The PDK used here is IHP SG13G2 with a modified .lib file: the timing, capacitance and power values were changed, while the .lef, .gds and wire RC files are unchanged. All results below are for the modified .lib, and differ from what the original PDK gives.

### src/rtl/btn_frame_sync_if.sv
// Button/video handshake bundle between the board-side driver and btn_frame_sync.
// The master drives raw buttons and vsync; the slave returns the frame-aligned mode bus.
interface btn_frame_sync_if;
    logic [3:0] i_btn;
    logic       i_vid_vsync;
    logic [3:0] o_btn;
    logic       o_btn_pending;
    logic       o_btn_update;

    modport master (
        output i_btn,
        output i_vid_vsync,
        input  o_btn,
        input  o_btn_pending,
        input  o_btn_update
    );

    modport slave (
        input  i_btn,
        input  i_vid_vsync,
        output o_btn,
        output o_btn_pending,
        output o_btn_update
    );
endinterface

### src/rtl/btn_frame_sync.sv
// Synchronises and debounces four board buttons, then applies the result only at a vsync leading edge.
// Define BTN_ONEHOT_EN to treat multi-bit debounced values as illegal (never armed, never applied).
module btn_frame_sync #(
    parameter int   DEBOUNCE_CYCLES = 1485000,
    parameter int   CNT_W           = 21,
    parameter logic VSYNC_POL       = 1'b1
) (
    input logic             clk,
    input logic             n_rst,
    btn_frame_sync_if.slave bus
);

`ifdef BTN_ONEHOT_EN
    localparam bit OneHotEn = 1'b1;
`else
    localparam bit OneHotEn = 1'b0;
`endif

    localparam logic [CNT_W-1:0] CntMax = CNT_W'(DEBOUNCE_CYCLES - 1);

    typedef enum logic {
        IDLE,
        ARMED
    } state_t;

    logic [3:0]       syncOne_q;
    logic [3:0]       syncTwo_q;
    logic [3:0]       deb_q;
    logic [3:0]       deb_d;
    logic [CNT_W-1:0] cnt_q [4];
    logic [CNT_W-1:0] cnt_d [4];
    logic             vsyncDly_q;
    logic             frameEdge;
    logic [3:0]       btn_q;
    logic [3:0]       nextBtn;
    logic             pending_q;
    logic             update_q;
    logic             armNext;
    state_t           state_q;

    function automatic logic isLegal(input logic [3:0] v);
        return !OneHotEn || ((v & (v - 4'd1)) == 4'd0);
    endfunction

    // Each bit must disagree with its debounced value for DEBOUNCE_CYCLES consecutive cycles to flip.
    always_comb begin
        deb_d = deb_q;
        for (int i = 0; i < 4; i++) begin
            cnt_d[i] = '0;
            if (syncTwo_q[i] != deb_q[i]) begin
                if (cnt_q[i] == CntMax) begin
                    deb_d[i] = syncTwo_q[i];
                end else begin
                    cnt_d[i] = cnt_q[i] + CNT_W'(1);
                end
            end
        end
    end

    always_ff @(posedge clk or negedge n_rst) begin
        if (!n_rst) begin
            syncOne_q  <= '0;
            syncTwo_q  <= '0;
            deb_q      <= '0;
            vsyncDly_q <= ~VSYNC_POL;
            for (int i = 0; i < 4; i++) begin
                cnt_q[i] <= '0;
            end
        end else begin
            syncOne_q  <= bus.i_btn;
            syncTwo_q  <= syncOne_q;
            deb_q      <= deb_d;
            vsyncDly_q <= bus.i_vid_vsync;
            for (int i = 0; i < 4; i++) begin
                cnt_q[i] <= cnt_d[i];
            end
        end
    end

    assign frameEdge = (bus.i_vid_vsync == VSYNC_POL) && (vsyncDly_q != VSYNC_POL);

    // Pending is computed against next-cycle values so it stays aligned with deb; an edge samples the pre-update deb.
    assign nextBtn = ((state_q == ARMED) && frameEdge) ? deb_q : btn_q;
    assign armNext = isLegal(deb_d) && (deb_d != nextBtn);

    always_ff @(posedge clk or negedge n_rst) begin
        if (!n_rst) begin
            state_q   <= IDLE;
            btn_q     <= '0;
            pending_q <= 1'b0;
            update_q  <= 1'b0;
        end else begin
            update_q <= 1'b0;
            case (state_q)
                IDLE: begin
                    if (armNext) begin
                        state_q   <= ARMED;
                        pending_q <= 1'b1;
                    end
                end
                ARMED: begin
                    if (frameEdge) begin
                        btn_q    <= deb_q;
                        update_q <= 1'b1;
                    end
                    if (!armNext) begin
                        state_q   <= IDLE;
                        pending_q <= 1'b0;
                    end
                end
                default: begin
                    state_q   <= IDLE;
                    pending_q <= 1'b0;
                end
            endcase
        end
    end

    assign bus.o_btn         = btn_q;
    assign bus.o_btn_pending = pending_q;
    assign bus.o_btn_update  = update_q;

endmodule

### src/flat_wrapper.sv
// flat-port wrapper written by rule: the top's interface ports become plain ports
module btn_frame_sync_flat 
#(
    parameter int   DEBOUNCE_CYCLES = 1485000,
    parameter int   CNT_W           = 21,
    parameter logic VSYNC_POL       = 1'b1
)
  (clk, n_rst, bus_i_btn, bus_i_vid_vsync, bus_o_btn, bus_o_btn_pending, bus_o_btn_update);
  btn_frame_sync_if bus_i ();
  input logic clk;
  input logic n_rst;
  input wire logic [$bits(bus_i.i_btn)-1:0] bus_i_btn;
  input wire logic [$bits(bus_i.i_vid_vsync)-1:0] bus_i_vid_vsync;
  output wire logic [$bits(bus_i.o_btn)-1:0] bus_o_btn;
  output wire logic [$bits(bus_i.o_btn_pending)-1:0] bus_o_btn_pending;
  output wire logic [$bits(bus_i.o_btn_update)-1:0] bus_o_btn_update;
  assign bus_i.i_btn = bus_i_btn;
  assign bus_i.i_vid_vsync = bus_i_vid_vsync;
  assign bus_o_btn = bus_i.o_btn;
  assign bus_o_btn_pending = bus_i.o_btn_pending;
  assign bus_o_btn_update = bus_i.o_btn_update;
  btn_frame_sync #(.DEBOUNCE_CYCLES(DEBOUNCE_CYCLES), .CNT_W(CNT_W), .VSYNC_POL(VSYNC_POL)) u_core (.clk(clk), .n_rst(n_rst), .bus(bus_i));
endmodule
### config.mk
export PLATFORM = ihp-sg13g2
export DESIGN_NAME = btn_frame_sync_flat
export DESIGN_NICKNAME = d
export VERILOG_FILES = /design/src/rtl/btn_frame_sync_if.sv /design/src/rtl/btn_frame_sync.sv /design/src/flat_wrapper.sv
export SDC_FILE = /design/constraint.sdc
export NUM_CORES = 1
export LEC_CHECK = 0
export ABC_AREA = 1
export BUFFER_PORTS_ARGS = -buffer_cell sg13g2_buf_2
export CAP_MARGIN = 25
export CORE_MARGIN = 20
export CORE_UTILIZATION = 50
export CTS_BUF_LIST = sg13g2_buf_8 sg13g2_buf_16
export DETAILED_ROUTE_END_ITERATION = 10
export LIB_FILES = /design/modified/sg13g2_stdcell_typ_1p20V_25C.lib
export PLACE_DENSITY = 0.8
export SLEW_MARGIN = 20
export SYNTH_ARGS = -nofsm -noshare
export SYNTH_HDL_FRONTEND = slang
export SYNTH_SLANG_ARGS = --single-unit
### constraint.sdc
create_clock -name clk -period 1.95 [get_ports clk]
set_input_delay 0 -clock clk [delete_from_list [all_inputs] [get_ports clk]]
set_output_delay 0 -clock clk [all_outputs]
set_load 0.03 [all_outputs]
### ihp-sg13g2_excerpts/config.mk
# From ihp-sg13g2/config.mk (excerpt)
# The design's config.mk overrides what is set with ?=.
export DONT_USE_CELLS += \
sg13g2_lgcp_1 \
sg13g2_sighold \
sg13g2_slgcp_1 \
sg13g2_dfrbp_2
export MIN_ROUTING_LAYER    ?= Metal2
export MAX_ROUTING_LAYER    ?= Metal5
### ihp-sg13g2_excerpts/tech.lef
# From ihp-sg13g2/lef/sg13g2_tech.lef (excerpt)
LAYER Metal1
  TYPE ROUTING ;
  DIRECTION HORIZONTAL ;
  PITCH 0.42 ;
  WIDTH 0.16 ;
END Metal1
LAYER Metal2
  TYPE ROUTING ;
  DIRECTION VERTICAL ;
  PITCH 0.48 ;
  WIDTH 0.20 ;
END Metal2
LAYER Metal3
  TYPE ROUTING ;
  DIRECTION HORIZONTAL ;
  PITCH 0.42 ;
  WIDTH 0.20 ;
END Metal3
LAYER Metal4
  TYPE ROUTING ;
  DIRECTION VERTICAL ;
  PITCH 0.48 ;
  WIDTH 0.20 ;
END Metal4
LAYER Metal5
  TYPE ROUTING ;
  DIRECTION HORIZONTAL ;
  PITCH 0.42 ;
  WIDTH 0.20 ;
END Metal5
# From ihp-sg13g2/lef/sg13g2_stdcell.lef (excerpt)
SITE CoreSite
  CLASS CORE ;
  SIZE 0.48 BY 3.78 ;
END CoreSite
### ihp-sg13g2_excerpts/setRC.tcl
# From ihp-sg13g2/setRC.tcl (excerpt)
# kohm/um and pF/um, for estimates until the routed wires are extracted.
set_layer_rc -layer Metal2 -resistance 2.53519E-03 -capacitance 1.69121E-04
set_layer_rc -layer Metal3 -resistance 1.54329E-03 -capacitance 1.82832E-04
set_layer_rc -layer Metal4 -resistance 6.31424E-04 -capacitance 1.66454E-04
set_layer_rc -layer Metal5 -resistance 6.84051E-04 -capacitance 8.57431E-05
set_wire_rc -signal -resistance 2.07259E-03 -capacitance 1.73072E-04
set_wire_rc -clock -resistance 2.48603E-03 -capacitance 1.44812E-04
### ihp-sg13g2_excerpts/modified/cells.lib
/* Modified .lib (not the original IHP SG13G2 values) */
/* Excerpt of the modified library that the flow read. It holds, for a selection of cell families,
   the type with the most instances after synthesis. Some cells of the worst setup path after layout
   are included. Some of that path's arcs have their delay table, with only the index points near
   the path's slews and loads. The other tables are samples, cut to their first index points. Other
   cells, attributes and tables are omitted. */
/* /design/modified/sg13g2_stdcell_typ_1p20V_25C.lib (modified) */
library (sg13g2_stdcell_typ_1p20V_25C) {
  delay_model : table_lookup;
  capacitive_load_unit (1,pf);
  leakage_power_unit : "1pW";
  time_unit : "1ns";
  voltage_unit : "1V";
  input_threshold_pct_fall : 50;
  input_threshold_pct_rise : 50;
  nom_voltage : 1.2;
  output_threshold_pct_fall : 50;
  output_threshold_pct_rise : 50;
  slew_lower_threshold_pct_fall : 20;
  slew_lower_threshold_pct_rise : 20;
  slew_upper_threshold_pct_fall : 80;
  slew_upper_threshold_pct_rise : 80;
  power_lut_template (POWER_7x7ds1) {
    variable_1 : input_transition_time;
    variable_2 : total_output_net_capacitance;
  }
  lu_table_template (TIMING_DELAY_7x7ds1) {
    variable_1 : input_net_transition;
    variable_2 : total_output_net_capacitance;
  }
  power_lut_template (passive_POWER_7x1ds1) {
    variable_1 : input_transition_time;
  }
  cell (sg13g2_a21oi_1) {
    area : 9.072;
    cell_leakage_power : 186.598;
    pin (Y) {
      direction : "output";
      function : "!((A1*A2)+B1)";
      max_capacitance : 0.3;
      timing () {
        related_pin : "A1";
        timing_sense : negative_unate;
        timing_type : combinational;
        cell_rise (TIMING_DELAY_7x7ds1) {
          index_1 ("0.0186, 0.0966, 0.174");
          index_2 ("0.001, 0.0234, 0.039");
          values ( \
            "0.0586378, 0.223379, 0.33592", \
            "0.0908097, 0.263952, 0.377024", \
            "0.108421, 0.298065, 0.412575" \
          );
        }
      }
    }
    pin (A1) {
      direction : "input";
      capacitance : 0.00301392;
      rise_capacitance : 0.00298592;
      fall_capacitance : 0.00304192;
    }
    pin (A2) {
      direction : "input";
      capacitance : 0.00304949;
      rise_capacitance : 0.00309582;
      fall_capacitance : 0.00300316;
    }
    pin (B1) {
      direction : "input";
      capacitance : 0.00287829;
      rise_capacitance : 0.0029488;
      fall_capacitance : 0.00280779;
    }
  }
  cell (sg13g2_and2_1) {
    area : 9.072;
    cell_leakage_power : 326.136;
    pin (X) {
      direction : "output";
      function : "(A*B)";
      max_capacitance : 0.3;
      timing () {
        related_pin : "A";
        timing_sense : positive_unate;
        timing_type : combinational;
        cell_rise (TIMING_DELAY_7x7ds1) {
          index_1 ("0.0186, 0.0966");
          index_2 ("0.001, 0.0234");
          values ( \
            "0.0722643, 0.147239", \
            "0.107351, 0.183387" \
          );
        }
      }
    }
    pin (A) {
      direction : "input";
      capacitance : 0.00239001;
      rise_capacitance : 0.00239171;
      fall_capacitance : 0.0023883;
    }
    pin (B) {
      direction : "input";
      capacitance : 0.00238395;
      rise_capacitance : 0.00243413;
      fall_capacitance : 0.00233378;
    }
  }
  cell (sg13g2_buf_1) {
    area : 7.2576;
    cell_leakage_power : 228.356;
    pin (X) {
      direction : "output";
      function : "A";
      max_capacitance : 0.3;
      timing () {
        related_pin : "A";
        timing_sense : positive_unate;
        timing_type : combinational;
        cell_fall (TIMING_DELAY_7x7ds1) {
          index_1 ("0.0186, 0.0966, 0.174");
          index_2 ("0.001, 0.0234");
          values ( \
            "0.0495364, 0.101418", \
            "0.0803524, 0.133608", \
            "0.0990957, 0.153656" \
          );
        }
      }
    }
    pin (A) {
      direction : "input";
      capacitance : 0.00255763;
      rise_capacitance : 0.00259078;
      fall_capacitance : 0.00252448;
    }
  }
  cell (sg13g2_dfrbpq_1) {
    area : 48.9888;
    cell_leakage_power : 1082.29;
    pin (Q) {
      direction : "output";
      function : "IQ";
      max_capacitance : 0.3;
      timing () {
        related_pin : "CLK";
        timing_sense : non_unate;
        timing_type : rising_edge;
        cell_rise (TIMING_DELAY_7x7ds1) {
          index_1 ("0.0186, 0.0966, 0.174");
          index_2 ("0.001, 0.0234");
          values ( \
            "0.190701, 0.270298", \
            "0.236537, 0.316836", \
            "0.267853, 0.348005" \
          );
        }
      }
    }
    pin (CLK) {
      direction : "input";
      capacitance : 0.00312974;
      rise_capacitance : 0.00335537;
      fall_capacitance : 0.0028665;
      internal_power () {
        rise_power (passive_POWER_7x1ds1) {
          index_1 ("0.0186, 0.0966, 0.174");
          values ( \
            "0.0169016, 0.0163106, 0.016351" \
          );
        }
      }
    }
    pin (D) {
      direction : "input";
      capacitance : 0.00160417;
      rise_capacitance : 0.00159277;
      fall_capacitance : 0.00161558;
    }
    pin (RESET_B) {
      direction : "input";
      capacitance : 0.00574793;
      rise_capacitance : 0.00575915;
      fall_capacitance : 0.00573857;
    }
    ff (IQ,IQN) {
      clear : "RESET_B'";
      clocked_on : "CLK";
      next_state : "D";
    }
  }
  cell (sg13g2_inv_1) {
    area : 5.4432;
    cell_leakage_power : 146.167;
    pin (Y) {
      direction : "output";
      function : "!(A)";
      max_capacitance : 0.3;
      timing () {
        related_pin : "A";
        timing_sense : negative_unate;
        timing_type : combinational;
        cell_rise (TIMING_DELAY_7x7ds1) {
          index_1 ("0.0186, 0.0966");
          index_2 ("0.001, 0.0234");
          values ( \
            "0.0154235, 0.0636727", \
            "0.0298751, 0.0955342" \
          );
        }
      }
      internal_power () {
        related_pin : "A";
        rise_power (POWER_7x7ds1) {
          index_1 ("0.0186, 0.0966");
          index_2 ("0.001, 0.0234, 0.039");
          values ( \
            "0.00170057, 0.00218683, 0.00218015", \
            "0.00170007, 0.00191615, 0.00200201" \
          );
        }
      }
    }
    pin (A) {
      direction : "input";
      capacitance : 0.00344094;
      rise_capacitance : 0.00350304;
      fall_capacitance : 0.00337885;
    }
  }
  cell (sg13g2_mux2_1) {
    area : 18.144;
    cell_leakage_power : 598.604;
    pin (X) {
      direction : "output";
      function : "(!S*A0)+(S*A1)";
      max_capacitance : 0.3;
      timing () {
        related_pin : "A0";
        timing_sense : positive_unate;
        timing_type : combinational;
        cell_rise (TIMING_DELAY_7x7ds1) {
          index_1 ("0.0186, 0.0966, 0.174");
          index_2 ("0.001, 0.0234, 0.039");
          values ( \
            "0.0513233, 0.0972002, 0.126037", \
            "0.0743939, 0.120487, 0.149386", \
            "0.0900933, 0.136767, 0.165759" \
          );
        }
      }
    }
    pin (A0) {
      direction : "input";
      capacitance : 0.0035313;
      rise_capacitance : 0.00358522;
      fall_capacitance : 0.00347736;
    }
    pin (A1) {
      direction : "input";
      capacitance : 0.00366345;
      rise_capacitance : 0.00371716;
      fall_capacitance : 0.00360975;
    }
    pin (S) {
      direction : "input";
      capacitance : 0.00641389;
      rise_capacitance : 0.00647267;
      fall_capacitance : 0.00635512;
    }
  }
  cell (sg13g2_nand2_2) {
    area : 10.8864;
    pin (Y) {
      direction : "output";
      function : "!(A*B)";
      max_capacitance : 0.6;
      timing () {
        related_pin : "B";
        timing_sense : negative_unate;
        timing_type : combinational;
        cell_fall (TIMING_DELAY_7x7ds1) {
          index_1 ("0.0186, 0.0966");
          index_2 ("0.001, 0.0468");
          values ( \
            "0.0358876, 0.142508", \
            "0.0613704, 0.182064" \
          );
        }
      }
    }
    pin (A) {
      direction : "input";
      capacitance : 0.00531204;
      rise_capacitance : 0.00540001;
      fall_capacitance : 0.00522408;
    }
    pin (B) {
      direction : "input";
      capacitance : 0.00542747;
      rise_capacitance : 0.00565469;
      fall_capacitance : 0.00520025;
    }
  }
  cell (sg13g2_nand3_1) {
    area : 9.072;
    cell_leakage_power : 121.187;
    pin (Y) {
      direction : "output";
      function : "!(A*B*C)";
      max_capacitance : 0.3;
    }
    pin (A) {
      direction : "input";
      capacitance : 0.00273578;
      rise_capacitance : 0.00276995;
      fall_capacitance : 0.00270161;
    }
    pin (B) {
      direction : "input";
      capacitance : 0.00285902;
      rise_capacitance : 0.00295916;
      fall_capacitance : 0.00275887;
    }
    pin (C) {
      direction : "input";
      capacitance : 0.00283021;
      rise_capacitance : 0.00294524;
      fall_capacitance : 0.00271519;
    }
  }
  cell (sg13g2_nor2_1) {
    area : 7.2576;
    cell_leakage_power : 130.19;
    pin (Y) {
      direction : "output";
      function : "!(A+B)";
      max_capacitance : 0.3;
      internal_power () {
        related_pin : "B";
        rise_power (POWER_7x7ds1) {
          index_1 ("0.0186, 0.0966, 0.174");
          index_2 ("0.001, 0.0234, 0.039");
          values ( \
            "0.00231879, 0.0027525, 0.0027551", \
            "0.0022322, 0.00248956, 0.00252643", \
            "0.00239216, 0.0024666, 0.00248637" \
          );
        }
      }
    }
    pin (A) {
      direction : "input";
      capacitance : 0.00352719;
      rise_capacitance : 0.00349413;
      fall_capacitance : 0.00356025;
    }
    pin (B) {
      direction : "input";
      capacitance : 0.00338611;
      rise_capacitance : 0.00347161;
      fall_capacitance : 0.00330059;
    }
  }
  cell (sg13g2_nor3_2) {
    area : 16.3296;
    pin (Y) {
      direction : "output";
      function : "!(A+B+C)";
      max_capacitance : 0.6;
      timing () {
        related_pin : "C";
        timing_sense : negative_unate;
        timing_type : combinational;
        cell_rise (TIMING_DELAY_7x7ds1) {
          index_1 ("0.0186, 0.0966");
          index_2 ("0.001, 0.0468, 0.078");
          values ( \
            "0.0416681, 0.228173, 0.351683", \
            "0.0625747, 0.254555, 0.37871" \
          );
        }
      }
    }
    pin (A) {
      direction : "input";
      capacitance : 0.00668124;
      rise_capacitance : 0.00660494;
      fall_capacitance : 0.00675755;
    }
    pin (B) {
      direction : "input";
      capacitance : 0.00667209;
      rise_capacitance : 0.00667017;
      fall_capacitance : 0.00667399;
    }
    pin (C) {
      direction : "input";
      capacitance : 0.00646335;
      rise_capacitance : 0.00666205;
      fall_capacitance : 0.00626463;
    }
  }
  cell (sg13g2_o21ai_1) {
    area : 9.072;
    cell_leakage_power : 283.674;
    pin (Y) {
      direction : "output";
      function : "!((A1+A2)*B1)";
      max_capacitance : 0.3;
      timing () {
        related_pin : "A1";
        timing_sense : negative_unate;
        timing_type : combinational;
        cell_rise (TIMING_DELAY_7x7ds1) {
          index_1 ("0.0186, 0.0966");
          index_2 ("0.001, 0.0234, 0.039");
          values ( \
            "0.0501311, 0.16772, 0.248238", \
            "0.0715112, 0.192024, 0.272754" \
          );
        }
      }
    }
    pin (A1) {
      direction : "input";
      capacitance : 0.0034727;
      rise_capacitance : 0.00356811;
      fall_capacitance : 0.00337729;
    }
    pin (A2) {
      direction : "input";
      capacitance : 0.00344082;
      rise_capacitance : 0.00363337;
      fall_capacitance : 0.00324827;
    }
    pin (B1) {
      direction : "input";
      capacitance : 0.00330592;
      rise_capacitance : 0.00339861;
      fall_capacitance : 0.00321323;
    }
  }
  cell (sg13g2_xor2_1) {
    area : 14.5152;
    cell_leakage_power : 460.194;
    pin (X) {
      direction : "output";
      function : "(A^B)";
      max_capacitance : 0.3;
      timing () {
        related_pin : "A";
        timing_sense : non_unate;
        timing_type : combinational;
        cell_rise (TIMING_DELAY_7x7ds1) {
          index_1 ("0.0186, 0.0966, 0.174");
          index_2 ("0.001, 0.0234, 0.039");
          values ( \
            "0.0528536, 0.1716, 0.25293", \
            "0.0786056, 0.20139, 0.282984", \
            "0.094365, 0.226467, 0.308744" \
          );
        }
      }
    }
    pin (A) {
      direction : "input";
      capacitance : 0.00787102;
      rise_capacitance : 0.0079647;
      fall_capacitance : 0.00777733;
    }
    pin (B) {
      direction : "input";
      capacitance : 0.00703579;
      rise_capacitance : 0.00714697;
      fall_capacitance : 0.0069246;
    }
  }
}
The following results are with the modified .lib, not the original.
# After elaboration in Yosys (flattened, before gate mapping)
# Index checks and enable logic that the tools add are counted.
[word_totals]
ff_bits = 104
input_bits = 7
word_cells = 56
[classes]
add_sub_neg = 4
n_eq_ne = 11
muxes = 23
n_bitwise = 2
reduce_logical = 4
[op_table]
columns = ["operator", "n"]
rows = [
  ["21-bit 2-to-1 mux", 8],
  ["21-bit by 1-bit adder with 21-bit output (second input constant)", 4],
  ["21-bit equality test (second input constant)", 4],
  ["1-bit 2-to-1 mux", 13],
  ["4-bit 2-to-1 mux", 1],
  ["1-bit != test", 4],
  ["4-bit != test", 1],
  ["2-bit AND reduction", 2],
  ["1-bit logical AND", 2],
  ["2-bit by 1-bit != test with 1-bit output (second input constant)", 1],
  ["2-bit != test (second input constant)", 1],
  ["1-bit inverter", 2],
  ["1-bit case mux with 2 select lines", 1],
]

# Depth between registers and ports, before layout
[logic_depth]
word_depth = 7
ltp_mapped = 12

# Worst setup path before layout
# Ideal clock, no wire load.
[synth_path]
kind = "reg2reg"
start = "reg u_core.cnt_q[63] in the netlist's numbering"
end = "reg u_core.cnt_q[83] in the netlist's numbering"
arrival_time_ns = 1.635
required_time_ns = 1.804
slack_ns = 0.169
stages_incl_launch_ff = 13
synth_period_minus_slack_ns = 1.781
cell_sequence = "dfrbpq_1 -> nand3_1 -> nor3_2 -> nand3_1 -> nor3_2 -> nand3_1 -> nor3_2 -> nand3_1 -> nor3_2 -> nand3_1 -> inv_1 -> nor2_1 -> nor2_1"
[synth_rtl]
columns = ["item", "line_no", "text"]
rows = [
  ["start: declaration", "btn_frame_sync.sv:30", "logic [CNT_W-1:0] cnt_q [4];"],
  ["start signal: indexed assignment", "btn_frame_sync.sv:75", "cnt_q[i] <= cnt_d[i];"],
]

# The excerpt's cells in the synthesized netlist
[synth_cell_usage]
columns = ["lib_cell", "n", "total_area_um2"]
rows = [
  ["nor2_1", 118, 856.4],
  ["dfrbpq_1", 104, 5094.8],
  ["inv_1", 101, 549.8],
  ["o21ai_1", 52, 471.7],
  ["nand3_1", 23, 208.7],
  ["nor3_2", 10, 163.3],
  ["xor2_1", 5, 72.6],
  ["mux2_1", 4, 72.6],
  ["a21oi_1", 4, 36.3],
  ["and2_1", 1, 9.1],
  ["buf_1", 1, 7.3],
  ["other types (7)", 100, 925.3],
  ["total", 523, 8467.8],
]

# Slew, load and delay along the final worst setup path
# Extracted parasitics: loads include the wires, and delays are computed at the effective capacitance, not at the whole load.
[layout_path_start]
kind = "reg2reg"
launch_clk_at_ns = 0.2893
[layout_path_arcs]
columns = ["lib_cell", "pins", "edges", "wire_delay_in_ns", "input_transition_ns", "fanout", "output_load_pF", "cell_delay_ns"]
rows = [
  ["dfrbpq_1", "CLK to Q", "rise to rise", 0.0000, 0.0281, 3, 0.0161, 0.2499],
  ["nand2_2", "B to Y", "rise to fall", 0.0000, 0.0895, 3, 0.0194, 0.1069],
  ["nor3_2", "C to Y", "fall to rise", 0.0002, 0.0793, 4, 0.0185, 0.1306],
  ["nand3_1", "B to Y", "rise to fall", 0.0002, 0.1357, 2, 0.0111, 0.1670],
  ["buf_1", "A to X", "fall to fall", 0.0001, 0.1297, 1, 0.0068, 0.1023],
  ["buf_1", "A to X", "fall to fall", 0.0001, 0.0315, 1, 0.0042, 0.0620],
  ["buf_1", "A to X", "fall to fall", 0.0000, 0.0218, 1, 0.0040, 0.0576],
  ["buf_1", "A to X", "fall to fall", 0.0000, 0.0210, 1, 0.0081, 0.0668],
  ["buf_1", "A to X", "fall to fall", 0.0002, 0.0319, 1, 0.0094, 0.0744],
  ["buf_1", "A to X", "fall to fall", 0.0002, 0.0359, 1, 0.0055, 0.0668],
  ["buf_1", "A to X", "fall to fall", 0.0001, 0.0253, 1, 0.0031, 0.0571],
  ["buf_1", "A to X", "fall to fall", 0.0000, 0.0190, 1, 0.0048, 0.0586],
  ["buf_1", "A to X", "fall to fall", 0.0001, 0.0232, 1, 0.0053, 0.0613],
  ["buf_1", "A to X", "fall to fall", 0.0001, 0.0245, 1, 0.0035, 0.0577],
  ["buf_1", "A to X", "fall to fall", 0.0000, 0.0200, 1, 0.0046, 0.0584],
  ["buf_1", "A to X", "fall to fall", 0.0001, 0.0226, 1, 0.0057, 0.0621],
  ["buf_1", "A to X", "fall to fall", 0.0001, 0.0256, 1, 0.0084, 0.0693],
  ["buf_1", "A to X", "fall to fall", 0.0001, 0.0328, 1, 0.0084, 0.0723],
  ["inv_1", "A to Y", "fall to rise", 0.0001, 0.0330, 2, 0.0139, 0.0477],
  ["nor2_1", "B to Y", "rise to fall", 0.0002, 0.0486, 1, 0.0104, 0.0500],
  ["nor3_1", "B to Y", "fall to rise", 0.0002, 0.0464, 1, 0.0066, 0.1170],
]
[layout_capture]
arrival_time_ns = 2.0873
required_time_ns = 2.0686
slack_ns = -0.0187

The following results are with the modified .lib, not the original.
==> results.md <==
Outcome:
- The flow ran to the end, but the final reports show violations.
- The checks that failed: max-fanout violations, negative setup slack.

Power and ir drop:
- The total design power is 6.80 mW.
- VDD sags by at most ~7600 uV.
- Dividing total power by cell area gives a power density of between 600 and 700 nW/um2.
- In this run the static leakage power is approximately 750 nW.

Placement:
- Port buffering added 12 buffers.
- Routability-driven placement finished with a final weighted congestion of approximately 0.47.
- The number of instances in the placed design is 568.
- The placed instance area is between 8000 and 9000 um2.
- Detailed placement ended at an HPWL of 9170 um.

Finish:
- The share of layout cells above drive strength 1 is 0.0787.
- The number of filler cells placed in the layout is 761.
- The register area is 5100 um2.
- The repair_antennas step left the layout with diodes totalling 0.
- Leaving out fill and tap cells, the most frequent cell in the layout is sg13g2_nor2_1.
- The area growth from synthesis to layout is 18.2%.
- After the flow finishes, the layout carries non-filler instances totaling 635.
- The number of nets in the layout is about 640.
- The library cells used most frequently in the layout, excluding fill and tap cells, are 118 x sg13g2_nor2_1, 109 x sg13g2_inv_1, 101 x sg13g2_dfrbpq_1.
- After routing the design area is around 10,000 um2.
- The multi-input combinational cells in the finished layout cover a total of 2850 um2.

Worst setup path:
- The critical path launch point is u_core.cnt_q[0]$_DFF_PN0_.
- The nature of the critical path startpoint is a flip-flop.
- Of all nets on the critical path, the largest fanout is 4.
- The capture point of the critical path is u_core.cnt_q[6]$_DFF_PN0_.
- Data arrives at the worst endpoint at around 2.1 ns.
- At the worst endpoint, the required time is around 2.1 ns.
- The critical register-to-register path startpoint is u_core.cnt_q[0]$_DFF_PN0_.
- The worst reg2reg path depth is 20.
- The slack of the worst reg-to-reg path is -0.02 ns.
- The worst setup path is of the flip-flop to flip-flop kind.
- The endpoint class of the critical path is a flip-flop.
- The end of the worst register-to-register path is u_core.cnt_q[6]$_DFF_PN0_.

GRT:
- The most congested layer reported by global routing is Metal2.
- The Metal3 layer usage reported by global route is 0.0934.
- The global-route usage over all layers is 0.0617.
- The via count of the first global-routing pass is between 3,000 and 4,000.
- The global-route track usage on Metal2 is 0.161.
- The initial antenna violation count is 0.
- For this run, global-route usage on Metal4 was measured as 0.
- The wire length of the first global-routing pass is between 20,000 and 25,000 um.
- The largest net degree at the start of global routing is 17.
- Summed over all layers, the global routing overflow is 0.

Yosys:
- The post-synthesis net count is 530.
- The number of cells produced by synthesis is roughly 520.
- The count of yosys warnings during synthesis is 1.
- In this run, synthesis produced a sequential element count of 104.
- The sequential area share after synthesis is 0.602.
- The cell area that synthesis handed to floorplanning was ~8500 um2.
- The average footprint of a synthesized cell is roughly 16 um2.
- The number of different library cells used by synthesis comes to 18.

Route:
- The DRC violation count after routing is 0.
- The violation count after the first detailed-route iteration is ~190.
- The detailed router put a total of roughly 7300 um of wire on Metal2.
- The number of nets still failing antenna checks after routing is 0.
- The number of iterations in the first detailed-routing pass is 4.
- The routed layout has approximately 3,800 vias.
- The final routed wirelength across all metal layers is 13,100 um.
- Detailed routing placed a total of 378 um of wire on Metal4.
- Summed over all nets, wire length on Metal3 after detailed routing comes to 5370 um.
- Dividing the detail-routed via count by the number of cells gives between 5 and 6.
- The routed length per instance is ~21 um.

Clocking:
- The CTS tree is built.
- The clock net sink count is approximately 100.
- The clock tree root buffer cell is sg13g2_buf_8.
- The clock latency of the later-clocked register in the worst-skew pair is ~0.29 ns.
- The worst-case clock buffer depth is 2.
- TritonCTS created 17 clock buffers.
- Clock-pin slew was measured on the worst setup and hold paths at ~0.030 ns.
- The clock tree synthesis step divided the H-tree into 4 levels.

Timing:
- The count of final max-slew check failures is 0.
- The post-layout worst setup margin is -0.0187 ns.
- On the final layout, the worst clock skew is approximately 0.0034 ns.
- The final worst-path cycle share is 1.01.
- The max-fanout violation count came to 1.
- The shortest clock period the worst path allows after layout is between 1.5 and 2 ns.
- The highest attainable clock frequency is between 500 and 600 MHz.
- The worst hold slack across all endpoints is about 0.15 ns.
- Measured against its own limit, the worst slew margin works out to 0.855.
- For the pin with the worst max-slew slack, the measured transition is about 0.36 ns.
- The final-report setup violation count is 1.
- Setup repair after global routing could not meet its margin everywhere.
- The number of hold violations in the final report is 0.

Floorplan:
- The tapcell count is 0.
- The die footprint is ~29,000 um2.
- The horizontal die dimension is approximately 170 um.
- After floorplanning, the core was divided into 33 placement rows.
- The top-level I/O count is 13.
- The core footprint is between 15,000 and 20,000 um2.
- The starting utilization of the core area is 0.524.
- In this run the vertical extent of the chip is approximately 170 um.

Run:
- Max-cap violations in this run came to 0.

Worst hold path:
- The worst hold path belongs to the class input port to flip-flop.
==> sequential cells by signal, summed over array words and instances, names as in the netlist, 4 cells and up <==
| register | count |
|---|---|
| u_core.syncOne_q | 4 |
| u_core.syncTwo_q | 4 |
| u_core.cnt_q | 84 |
| u_core.bus.o_btn | 4 |
| u_core.deb_q | 4 |
==> routing by layer <==
metal | part of all wire | vias up
Metal2 | 0.56 | 1715
Metal3 | 0.41 | 70
Metal5 | 0 | -
Metal1 | - | 1984
Metal4 | 0.029 | 0
==> repair_timing <==
| action | CTS | global route |
|---|---|---|
| hold buffers | 6 | 0 |
| setup buffers | 0 | 36 |
| endpoints found under the hold margin | 7 | 0 |
| resized for setup | 0 | 8 |
| setup endpoints to repair | 0 | 17 |
==> metrics by stage <==
step	setup slack, ns	setup TNS, ns	utilization
global placement	0.140	0	0.545
floorplan	0.169	0	-
global route	-0.147	-0.557	0.619
finish	-0.0187	-0.0187	0.619
detailed placement	0.0498	0	0.545
CTS	0.0413	0	0.600
==> report_power, final <==
group | switching (mW) | total (mW) | internal, mW
registers | 0.0104 | 4.46 | 4.45
clock network | 0.671 | 2.25 | 1.58
logic | 0.0608 | 0.0924 | 0.0314
==> logic make-up (layout without fill, tap and decap cells) <==
| logic type | Yosys count | count (layout) | synth area share |
|---|---|---|---|
| mux | 4 | 4 | 0.00857 |
| buf+inv | 102 | 214 | 0.0658 |
| compound gates | 56 | 56 | 0.0600 |
| flops | 104 | 104 | 0.602 |
| xor+xnor | 8 | 8 | 0.0137 |
| simple gates | 249 | 249 | 0.250 |
==> final cells by class <==
type                            count  area share
Inverter                          101      0.0549
Timing Repair Buffer               88      0.0719
Clock inverter                      8     0.00435
Clock buffer                       17      0.0748
Sequential cell                   104       0.509
Multi-Input combinational cell    317       0.285
==> cell usage after synthesis <==
cell | instances | share of area
sg13g2_nor3_1 | 49 | 0.052
sg13g2_xor2_1 | 5 | 0.0086
sg13g2_mux2_1 | 4 | 0.0086
sg13g2_o21ai_1 | 52 | 0.056
sg13g2_dfrbpq_1 | 104 | 0.60
sg13g2_nand3b_1 | 2 | 0.0030
sg13g2_nand3_1 | 23 | 0.025
sg13g2_nand4_1 | 13 | 0.017
sg13g2_buf_1 | 1 | 0.00086
sg13g2_a21oi_1 | 4 | 0.0043
sg13g2_and2_1 | 1 | 0.0011
sg13g2_inv_1 | 101 | 0.065
sg13g2_nor2b_1 | 7 | 0.0075
sg13g2_nor2_1 | 118 | 0.10
sg13g2_nand2_1 | 21 | 0.018
sg13g2_nor4_1 | 5 | 0.0064
sg13g2_nor3_2 | 10 | 0.019
sg13g2_xnor2_1 | 3 | 0.0051
==> worst max-delay path, cell delays in order (launching register included) <==
cell	delay, ns
sg13g2_dfrbpq_1	0.25
sg13g2_nand2_2	0.11
sg13g2_nor3_2	0.13
sg13g2_nand3_1	0.17
sg13g2_buf_1	0.10
sg13g2_buf_1	0.06
sg13g2_buf_1	0.06
sg13g2_buf_1	0.07
sg13g2_buf_1	0.07
sg13g2_buf_1	0.07
sg13g2_buf_1	0.06
sg13g2_buf_1	0.06
sg13g2_buf_1	0.06
sg13g2_buf_1	0.06
sg13g2_buf_1	0.06
sg13g2_buf_1	0.06
sg13g2_buf_1	0.07
sg13g2_buf_1	0.07
sg13g2_inv_1	0.05
sg13g2_nor2_1	0.05
sg13g2_nor3_1	0.12
==> how the worst min path moves through the flow <==
stage,start,endpoint,depth (start not counted),slack (ns)
4_1_cts,bus_i_btn[0],u_core.syncOne_q[0]$_DFF_PN0_,2,0.13
3_5_place_dp,bus_i_btn[0],u_core.syncOne_q[0]$_DFF_PN0_,1,0.1
3_3_place_gp,bus_i_btn[0],u_core.syncOne_q[0]$_DFF_PN0_,1,0.1
5_1_grt,bus_i_btn[3],u_core.syncOne_q[3]$_DFF_PN0_,2,0.13
2_1_floorplan,bus_i_btn[0],u_core.syncOne_q[0]$_DFF_PN0_,0,0.04
6_report,bus_i_btn[3],u_core.syncOne_q[3]$_DFF_PN0_,2,0.15
(Power assumes the default switching activity.)
